--- config.mk ---
export PLATFORM = asap7
export DESIGN_NAME = jtframe_tilerom_arb
export DESIGN_NICKNAME = d
export VERILOG_FILES = /design/src/rtl/jtframe_tilerom_arb.sv
export SDC_FILE = /design/constraint.sdc
export NUM_CORES = 1
export LEC_CHECK = 0
export BUFFER_PORTS_ARGS = -buffer_cell BUFx2_ASAP7_75t_R
export CAP_MARGIN = 10
export CELL_PAD_IN_SITES_DETAIL_PLACEMENT = 0
export CELL_PAD_IN_SITES_GLOBAL_PLACEMENT = 1
export CORE_MARGIN = 3
export CORE_UTILIZATION = 46
export CORNER = BC
export DETAILED_ROUTE_END_ITERATION = 7
export PLACE_DENSITY = 0.82
export SLEW_MARGIN = 20
export SYNTH_ARGS = -nofsm -noshare
export SYNTH_HDL_FRONTEND = slang
export SYNTH_SLANG_ARGS = --single-unit
--- constraint.sdc ---
# times in ps, capacitances in fF
create_clock -name clk -period 1244 [get_ports clk]
set_clock_uncertainty 10 [all_clocks]
set_input_delay 248.8 -clock clk [delete_from_list [all_inputs] [get_ports clk]]
set_output_delay 248.8 -clock clk [all_outputs]
set_load 5 [all_outputs]
--- src/rtl/jtframe_tilerom_arb.sv ---
// Round-robin arbiter sharing one ROM/SDRAM port among three tile requesters.
// Each requester keeps a one-entry cache of its last served address and data.
module jtframe_tilerom_arb #(
  parameter int AW = 20,
  parameter int DW = 32
)(
  input  logic          clk,
  input  logic          rst,
  input  logic          req0_cs,
  input  logic          req1_cs,
  input  logic          req2_cs,
  input  logic [AW-1:0] req0_addr,
  input  logic [AW-1:0] req1_addr,
  input  logic [AW-1:0] req2_addr,
  output logic          req0_ok,
  output logic          req1_ok,
  output logic          req2_ok,
  output logic [DW-1:0] req0_data,
  output logic [DW-1:0] req1_data,
  output logic [DW-1:0] req2_data,
  output logic          rom_cs,
  output logic [AW-1:0] rom_addr,
  input  logic          rom_ok,
  input  logic [DW-1:0] rom_data
);

  typedef enum logic [1:0] {
    ST_IDLE,
    ST_SETTLE,
    ST_WAIT
  } state_t;

  state_t state;
  state_t state_nx;

  logic [2:0]    cs_v;
  logic [AW-1:0] addr_v [3];
  logic [AW-1:0] served [3];
  logic [DW-1:0] data   [3];
  logic [2:0]    valid;
  logic [2:0]    hit;
  logic [2:0]    pend;
  logic [1:0]    gnt;
  logic [1:0]    last;
  logic [1:0]    pick;
  logic          any_pend;
  logic          grant_en;
  logic          done;

  function automatic logic [1:0] rr_next(
    input logic [1:0] x
  );
    return (x == 2'd2) ? 2'd0 : x + 2'd1;
  endfunction

  assign cs_v      = {req2_cs, req1_cs, req0_cs};
  assign addr_v[0] = req0_addr;
  assign addr_v[1] = req1_addr;
  assign addr_v[2] = req2_addr;

  always_comb begin
    hit  = '0;
    pend = '0;
    for (int i = 0; i < 3; i++) begin
      hit[i]  = valid[i] &&
                (addr_v[i] == served[i]);
      pend[i] = cs_v[i] && !hit[i];
    end
  end

  assign any_pend  = |pend;
  assign req0_ok   = cs_v[0] & hit[0];
  assign req1_ok   = cs_v[1] & hit[1];
  assign req2_ok   = cs_v[2] & hit[2];
  assign req0_data = data[0];
  assign req1_data = data[1];
  assign req2_data = data[2];

  // Search starts just after the last completed grant.
  always_comb begin : rr_pick
    logic [1:0] cand;
    logic       found;
    pick  = 2'd0;
    found = 1'b0;
    cand  = rr_next(last);
    for (int i = 0; i < 3; i++) begin
      if (!found && pend[cand]) begin
        pick  = cand;
        found = 1'b1;
      end
      cand = rr_next(cand);
    end
  end

  always_ff @(posedge clk or posedge rst) begin
    if (rst) state <= ST_IDLE;
    else     state <= state_nx;
  end

  always_comb begin
    state_nx = state;
    unique case (state)
      ST_IDLE:   if (any_pend) state_nx = ST_SETTLE;
      ST_SETTLE: state_nx = ST_WAIT;
      ST_WAIT:   if (rom_ok) state_nx = ST_IDLE;
      default:   state_nx = ST_IDLE;
    endcase
  end

  // SETTLE drops any rom_ok left over from the previous access.
  always_comb begin
    grant_en = (state == ST_IDLE) && any_pend;
    done     = (state == ST_WAIT) && rom_ok;
  end

  always_ff @(posedge clk or posedge rst) begin
    if (rst) begin
      rom_cs   <= 1'b0;
      rom_addr <= '0;
      gnt      <= 2'd0;
      last     <= 2'd2;
      valid    <= '0;
      for (int i = 0; i < 3; i++) begin
        served[i] <= '0;
        data[i]   <= '0;
      end
    end else begin
      if (grant_en) begin
        rom_cs   <= 1'b1;
        rom_addr <= addr_v[pick];
        gnt      <= pick;
      end
      if (done) begin
        rom_cs <= 1'b0;
        last   <= gnt;
      end
      for (int i = 0; i < 3; i++) begin
        if (done && gnt == 2'(i)) begin
          data[i]   <= rom_data;
          served[i] <= rom_addr;
          valid[i]  <= 1'b1;
        end
      end
    end
  end

endmodule

==> out/summary.txt, run 1 <==
Outcome: completed
WP data required: 985 ps
CP max FO: 4
Layout area overhead: 21.06%
Detailed Route WL: 3882 µm
Final core occ: 0.5708
Port Buf Inserts: 217
Post-synthesis cell area: 139.0 µm²
Antenna cell count: 0
Filler Cell Count: 1,638
Total GRT Usage: 0.08373
Share of flip-flops with an asynchronous set or reset: 1.000
CTS tree: done
Synth area leaders: DFFASRHQNx1 (51%), OA21x2 (12%), NAND2x1 (5.9%), OR2x2 (4.6%), INVx1 (4.2%)
Worst relative slew slack: 0.2421
Pre-antenna DRT Iters: 4
DIE HEIGHT: 23.39 µm
Critical Path Start Type: primary input
Die W: 23.39 µm
Psw: 513.1 µW
DIE AREA: 546.9 µm²
# IOs: 218
Postcts setup bufs: 0
Avg Cell Area, Syn: 0.1493 µm²
Sequential share of power: 0.351
Root Driver: BUFx4
P_int: 824.9 µW
Yosys warnings: 1
Ys flop type: DFFASRHQNx1
Per-cell routed wire length: 2.694 µm
NumNets Final: 1,402
Final setup vio count: 0
Max Clk Rate: 1556 MHz
Drt drc: 0
Grt ovf: 0
R2R Setup Slk: 862 ps
TritonCTS buffer count: 17
Peak VDD IR: 2.423 mV
Largest net degree at the start of global routing: 104
Placed cell count: 1,411
Seq/Total Area, Yosys: 0.5071
Vias/cell: 6.944
First-pass GRT wire length: 5691 µm
Part of the power in the clock network: 0.140
Most common cell after layout, fill and taps aside: BUFx2
CP cell instances: BUFx2 > OA22x2 > AND5x1 > AND4x2 > AND3x1 > BUFx2
Routed vias: 10,006
Post-synthesis cell type count: 37
Min Clock Period, post-route: 642.7 ps
Clock sinks: 186
Register bit total from synthesis: 186
Core Footprint: 294.9 µm²
Critical path type: in -> out
Yosys top cell by area: DFFASRHQNx1
Hold Vio Cnt, Final: 0
Endpoint class of the critical path: output pin
Starting Density: 0.4715
H-tree Lvls: 4
Post-DP HPWL: 2926 µm
Slowest CP cell: AND4x2
Total negative slack: 0 ps
Sw frac: 0.3834
Slew at the pin closest to its max-slew limit: 242.5 ps
RSZ-0062 raised after global routing: no
Cell area after layout: 168.3 µm²
Clock-pin slew on the worst setup and hold paths: 13 ps
Final Max Tran Viols: 0
Top-area cell type share of the netlist area: 0.5071
Mapped Cells: 931
Cell Count, Final, Fillers Out: 1,441
Worst skew pair latency: 65 ps
# hold bufs at CTS: 0
Initial DRC count: 178
RD Place Congestion: 0.5473
Gate power share: 0.509
Crit-path max cell delay: 32 ps
CP arrival: 384 ps
Max Cap Viol: 0
Leak Pwr: 0.08502 µW
Tightest Hold Check Type: reg -> reg
Share of layout cells above drive strength 1: 0.4426
Site row count: 63
Placed Area: 163.3 µm²
Cells resized by post-CTS repair: 0
Most frequent cells in the layout: BUFx2 (218), DFFASRHQNx1 (186), TIEHIx1 (186)
Crit share post-route: 0.5166
Vias in the first global route: 9,000
CP most frequent cell: BUFx2
Post-DRT Antenna Nets: 0
Power per cell area: 7950 mW/mm²
Max clock buf depth: 2
==> power by group through the flow <==
| stage | registers (µW) | clock network (µW) | logic, µW |
|---|---|---|---|
| 4_1_cts | 470 | 189 | 690 |
| 3_3_place_gp | 474 | 0 | 685 |
| 2_1_floorplan | 470 | 0 | 548 |
| 5_1_grt | 476 | 195 | 713 |
| 3_5_place_dp | 475 | 0 | 688 |
| 6_report | 469 | 187 | 681 |
==> final timing paths <==
kind                               from             to  cells past startpoint
min in group asynchronous           rst  req2_data[22]                      2
max reg2reg                   served[1]   rom_addr[15]                      8
max in group asynchronous           rst     served[37]                      4
min reg2reg                    valid[0]       valid[0]                      1
max                        req1_addr[7]        req1_ok                      6
min                            valid[0]       valid[0]                      1
==> layer usage <==
metal | wire length [µm] | part of all wire | GRT usage
M7 | 0 | 0 | 0
M6 | 0 | 0 | 0
M5 | 203 | 0.052 | 0.02840
M4 | 542 | 0.14 | 0.04866
M3 | 1750 | 0.45 | 0.1581
M2 | 1385 | 0.36 | 0.1765
==> synthesized netlist by cell type, types with 5 or more instances <==
cell type	number
DFFASRHQNx1	186
OR2x2	73
AND5x1	5
AND4x1	13
AND2x2	22
AO22x1	23
OR3x1	37
OA21x2	159
NAND2x1	94
OA22x2	5
INVx1	132
AOI22x1	6
OA211x2	23
XOR2x2	34
XOR2x1	5
OR4x1	21
AND3x1	10
BUFx2	47
==> stage by stage <==
stage | total power [µW] | setup WS [ps] | hold WS [ps]
after floorplan | 1017 | 503.3 | 25.27
after global placement | 1159 | 603.3 | 27.11
after detailed placement | 1163 | 602.4 | 26.59
after CTS | 1349 | 602.2 | 27.62
after global routing | 1384 | 598.4 | 29.80
final | 1338 | 601.3 | 27.97
==> worst max-delay path, delay by kind of cell <==
kind / cells / cell delay (ps)
buf+inv: 2 / 34
compound gates: 1 / 17
simple gates: 3 / 82
==> flip-flops by register name (all words and copies together), names as in the netlist <==
name	count
gnt	2
last	2
req0_data	32
req1_data	32
req2_data	32
rom_addr	20
rom_cs	1
served	60
state	2
valid	3
==> logic make-up after synthesis <==
group           Yosys count  synth area share
simple gates            283            0.1845
buf+inv                 186           0.07173
other cells               1         0.0003146
flops                   186            0.5071
compound gates          233            0.1874
xor+xnor                 42           0.04897
==> cell type report <==
type | count | area (µm²) | share of cell area
Sequential cell | 186 | 70.51 | 0.4189
Tap cell | 126 | 3.674 | 0.02183
Clock inverter | 8 | 0.7290 | 0.004331
Tie cell | 186 | 8.136 | 0.04834
Clock buffer | 22 | 4.316 | 0.02564
Inverter | 133 | 5.876 | 0.03491
Timing Repair Buffer | 222 | 16.55 | 0.09832
Multi-Input combinational cell | 558 | 58.52 | 0.3477
Note: power is estimated with default switching activity, not from simulation.
==> inputs of run 2 (changes only) <==
--- a/config.mk
+++ b/config.mk
@@ -10,10 +10,10 @@
 export CELL_PAD_IN_SITES_DETAIL_PLACEMENT = 0
 export CELL_PAD_IN_SITES_GLOBAL_PLACEMENT = 1
 export CORE_MARGIN = 3
-export CORE_UTILIZATION = 46
+export CORE_UTILIZATION = 41
 export CORNER = BC
 export DETAILED_ROUTE_END_ITERATION = 7
-export PLACE_DENSITY = 0.82
+export PLACE_DENSITY = 0.77
 export SLEW_MARGIN = 20
 export SYNTH_ARGS = -nofsm -noshare
 export SYNTH_HDL_FRONTEND = slang
==> constraint.sdc (replaced) <==
# times in ps, capacitances in fF
create_clock -name clk -period 540 [get_ports clk]
set_clock_uncertainty 10 [all_clocks]
set_input_delay 108 -clock clk [delete_from_list [all_inputs] [get_ports clk]]
set_output_delay 108 -clock clk [all_outputs]
set_load 5 [all_outputs]
==> out/summary.txt, run 2 (synthesized netlist as in run 1, its figures left out) <==
Worst skew pair latency: 65 ps
Tightest Hold Check Type: reg -> reg
RSZ-0062 raised after global routing: no
Core Footprint: 332.1 µm²
Sequential share of power: 0.348
Psw: 1181 µW
Endpoint class of the critical path: output pin
Worst relative slew slack: 0.3497
Pre-antenna DRT Iters: 4
Antenna cell count: 0
Routed vias: 9,917
Number of flip-flops under the largest register name: 60
Root Driver: BUFx4
NumNets Final: 1,405
Layout area overhead: 21.79%
M3 WL post-DR: 1721 µm
Grt ovf: 0
Site row count: 67
Detailed Route WL: 3978 µm
First-pass GRT wire length: 5692 µm
Max Clk Rate: 2753 MHz
Peak VDD IR: 4.855 mV
WP data required: 422 ps
Min Clock Period, post-route: 363.3 ps
Clock-pin slew on the worst setup and hold paths: 13 ps
P_int: 1927 µW
Leak Pwr: 0.08588 µW
Cell area after layout: 169.3 µm²
CTS tree: done
# hold bufs at CTS: 0
Critical Path Start Type: register
Slew at the pin closest to its max-slew limit: 208.1 ps
Gate power share: 0.505
Max Cap Viol: 0
Postcts setup bufs: 0
Crit-path max cell delay: 57 ps
Part of the power in the clock network: 0.147
TritonCTS buffer count: 17
DIE AREA: 596.0 µm²
Outcome: completed
DR WL M4: 579 µm
DIE HEIGHT: 24.41 µm
Total GRT Usage: 0.07907
RD Place Congestion: 0.5571
H-tree Lvls: 4
Placed cell count: 1,421
Biggest register: served
Critical path type: reg -> out
Per-cell routed wire length: 2.736 µm
Final Max Tran Viols: 0
Slowest CP cell: DFFASRHQNx1
# IOs: 218
Vias in the first global route: 8,798
Sw frac: 0.3801
Wire length on M2: 1453 µm
Post-DRT Antenna Nets: 0
Final setup vio count: 0
CP arrival: 245 ps
Hold Vio Cnt, Final: 0
CP cell instances: XOR2x2 > AND4x1 > AND4x1 > AND3x1 > BUFx2
Drt drc: 0
Initial DRC count: 235
Most common cell after layout, fill and taps aside: BUFx2
Placed Area: 163.5 µm²
Crit share post-route: 0.6727
Starting Density: 0.4186
Die W: 24.41 µm
Max clock buf depth: 2
Final hold slack: 29.57 ps
Largest net degree at the start of global routing: 103
Clock sinks: 186
Post-layout power: 3108 µW
Post-DP HPWL: 2990 µm
CP most frequent cell: AND4x1
Share of layout cells above drive strength 1: 0.4447
Cells resized by post-CTS repair: 0
Cell Count, Final, Fillers Out: 1,454
Power per cell area: 18,360 mW/mm²
CP max FO: 4
Most frequent cells in the layout: BUFx2 (218), DFFASRHQNx1 (186), TIEHIx1 (186)
Port Buf Inserts: 217
Vias/cell: 6.820
Total negative slack: 0 ps
-- run 2: cell types whose count changed in the layout (fill, tap and decap cells not counted), sizes merged --
cell / change
BUF: +6
INV: -1
-- run 2: power groups by stage --
stage               sequential [µW]  combinational [µW]  clock [µW]
detailed placement             1090                1580           0
global placement               1090                1580           0
floorplan                      1080                1260           0
global route                   1090                1640         478
CTS                            1080                1590         463
finish                         1080                1570         457
-- run 2: final timing paths --
kind	from	endpoint	slack, ps	depth (start not counted)
max in group asynchronous	rst	req2_data[7]	357	4
worst max-delay path	served[1]	req2_ok	177	5
worst min register to register	valid[0]	valid[0]	30	1
min in group asynchronous	rst	rom_addr[0]	49	2
worst max register to register	served[1]	rom_addr[2]	194	8
worst min-delay path	valid[0]	valid[0]	30	1
-- run 2: stage by stage --
stage                     utilization  setup WS, ps
after floorplan                     -         177.9
after global placement         0.4923         137.2
after detailed placement       0.4923         133.9
after CTS                      0.5089         174.1
after global routing           0.5098         168.5
final                          0.5098         176.7
-- run 2: layout make-up --
| cell class | instances | area [µm²] |
|---|---|---|
| flip-flops and latches | 186 | 70.51 |
| repair buffers | 225 | 16.87 |
| clock buffers | 25 | 4.899 |
| tie cells | 186 | 8.136 |
| well taps | 134 | 3.907 |
| multi-input cells | 558 | 58.52 |
| clock inverters | 7 | 0.5978 |
| inverters | 133 | 5.890 |
| fillers | 1800 | 162.8 |
-- run 2: worst max-delay path, delay by kind of cell, from the launching register on --
| family | cells | cell delay [ps] |
|---|---|---|
| flops | 1 | 57 |
| buf+inv | 1 | 21 |
| xor+xnor | 1 | 31 |
| simple gates | 3 | 68 |
-- run 2: routing by layer --
| layer | track usage | share of wire |
|---|---|---|
| M2 | 0.1733 | 0.37 |
| M3 | 0.1427 | 0.43 |
| M4 | 0.04528 | 0.15 |
| M5 | 0.02946 | 0.056 |
| M6 | 0 | 0 |
| M7 | 0 | 0 |
==> inputs of run 3 (changes only) <==
--- a/config.mk
+++ b/config.mk
@@ -10,10 +10,10 @@
 export CELL_PAD_IN_SITES_DETAIL_PLACEMENT = 0
 export CELL_PAD_IN_SITES_GLOBAL_PLACEMENT = 1
 export CORE_MARGIN = 3
-export CORE_UTILIZATION = 41
+export CORE_UTILIZATION = 45
 export CORNER = BC
 export DETAILED_ROUTE_END_ITERATION = 7
-export PLACE_DENSITY = 0.77
+export PLACE_DENSITY = 0.8
 export SLEW_MARGIN = 20
 export SYNTH_ARGS = -nofsm -noshare
 export SYNTH_HDL_FRONTEND = slang
==> constraint.sdc (replaced) <==
# times in ps, capacitances in fF
create_clock -name clk -period 370 [get_ports clk]
set_clock_uncertainty 10 [all_clocks]
set_input_delay 74 -clock clk [delete_from_list [all_inputs] [get_ports clk]]
set_output_delay 74 -clock clk [all_outputs]
set_load 5 [all_outputs]
==> out/summary.txt, run 3 (synthesized netlist as in run 1, its figures left out) <==
Filler Cell Count: 1,720
Biggest register: served
Die W: 23.58 µm
Initial DRC count: 198
Root Driver: BUFx4
CP delay by family, top: simple AND/OR/NAND/NOR gates
Layout area overhead: 22.58%
# IOs: 218
Antenna cell count: 0
Pre-antenna DRT Iters: 4
Clock sinks: 186
NumNets Final: 1,414
Routed vias: 10,008
R2R Path End: rom_addr[15]
Vias/cell: 6.869
CP cell instances: XOR2x2 > AND4x1 > AND4x1 > AND3x1 > BUFx2
M3 WL post-DR: 1701 µm
Hold Vio Cnt, Final: 0
RSZ-0062 raised after global routing: no
Leak Pwr: 0.08743 µW
Power per cell area: 26,740 mW/mm²
Tightest Hold Check Type: in -> async
Port Buf Inserts: 217
Crit share post-route: 0.8812
Critical Path Start Type: register
Max Clk Rate: 3067 MHz
Post-DP HPWL: 3033 µm
CP max FO: 4
Most frequent cells in the layout: BUFx2 (217), DFFASRHQNx1 (186), TIEHIx1 (186)
CP arrival: 242 ps
CP startpoint: served[1]
Vias in the first global route: 8,835
Core Footprint: 303.3 µm²
Outcome: completed
Share of layout cells above drive strength 1: 0.4485
Sw frac: 0.3806
Wire length on M2: 1417 µm
Detailed Route WL: 3906 µm
Buf+Inv Stages, Crit Path: 1
DR WL M4: 536 µm
Part of the power in the clock network: 0.151
CTS tree: done
Cells resized by post-CTS repair: 0
R2R Setup Slk: 88 ps
DIE HEIGHT: 23.58 µm
Endpoint class of the critical path: output pin
TritonCTS buffer count: 17
Postcts setup bufs: 0
Psw: 1735 µW
Max Cap Viol: 0
Site row count: 64
Gate power share: 0.502
Most common cell after layout, fill and taps aside: BUFx2
Largest net degree at the start of global routing: 68
CP most frequent cell: AND4x1
Max clock buf depth: 2
Final setup vio count: 0
Final core occ: 0.5620
End of the critical path: req2_ok
Drt drc: 0
Number of flip-flops under the largest register name: 60
Critical path depth in cells: 5
Sequential share of power: 0.347
Pre-CTS WS: 57.31 ps
Worst skew pair latency: 65 ps
Worst relative slew slack: 0.4643
First-pass GRT wire length: 5637 µm
H-tree Lvls: 4
Final hold slack: 13.43 ps
Slew at the pin closest to its max-slew limit: 171.4 ps
Final worst slack: 43.95 ps
Per-cell routed wire length: 2.681 µm
Worst reg2reg path depth: 7
P_int: 2823 µW
FF-to-FF Start: served[27]
Crit-path max cell delay: 56 ps
Critical path type: reg -> out
Total negative slack: 0 ps
WP data required: 286 ps
Post-DRT Antenna Nets: 0
DIE AREA: 555.9 µm²
Peak VDD IR: 5.900 mV
Min Clock Period, post-route: 326.1 ps
Final Max Tran Viols: 0
Clock-pin slew on the worst setup and hold paths: 13 ps
Slowest CP cell: DFFASRHQNx1
Starting Density: 0.4585
# hold bufs at CTS: 0
RD Place Congestion: 0.5514
Total GRT Usage: 0.08250
Grt ovf: 0
[run 3: worst min-delay path by stage]
stage	start	slack (ps)	endpoint
after detailed placement	valid[0]	27	valid[0]
after global routing	rom_data[20]	10	req1_data[20]
after CTS	rom_data[5]	13	req0_data[5]
after floorplan	valid[0]	25	valid[0]
final	rst	13	req2_data[29]
after global placement	valid[0]	27	valid[0]
[run 3: final cells by class]
class                   count  area [µm²]  area share
multi-input cells         558       58.52      0.3434
well taps                 128       3.732     0.02190
inverters                 133       5.890     0.03456
tie cells                 186       8.136     0.04774
clock inverters             8       1.035    0.006074
repair buffers            234       17.71      0.1039
clock buffers              24       4.884     0.02866
flip-flops and latches    186       70.51      0.4137
[run 3: layer usage]
metal / track usage / vias up
M7: 0 / -
M6: 0 / 0
M5: 0.03490 / 4
M4: 0.04863 / 137
M3: 0.1490 / 652
M2: 0.1754 / 5584
M1: - / 3631
[run 3: worst register-to-register path, stage by stage (launching register included)]
cell	delay (ps)
DFFASRHQNx1	51
OA22x2	23
AND5x1	31
AND4x2	32
AO21x2	22
AOI22x1	11
OAI21x1	49
OA211x2	38
[run 3: per-stage QoR]
step / power [µW] / cells / area, µm²
floorplan: 3411 / 1116 / 147.1
global placement: 3898 / 1425 / 164.5
detailed placement: 3910 / 1425 / 164.5
CTS: 4594 / 1457 / 170.4
global route: 4712 / 1457 / 170.4
finish: 4558 / 1457 / 170.4
[run 3: power by group through the flow]
stage	sequential, µW	combinational (µW)	clock, µW
5_1_grt	1600	2390	716
2_1_floorplan	1570	1840	0
6_report	1580	2290	688
4_1_cts	1580	2320	695
3_3_place_gp	1600	2300	0
3_5_place_dp	1600	2310	0
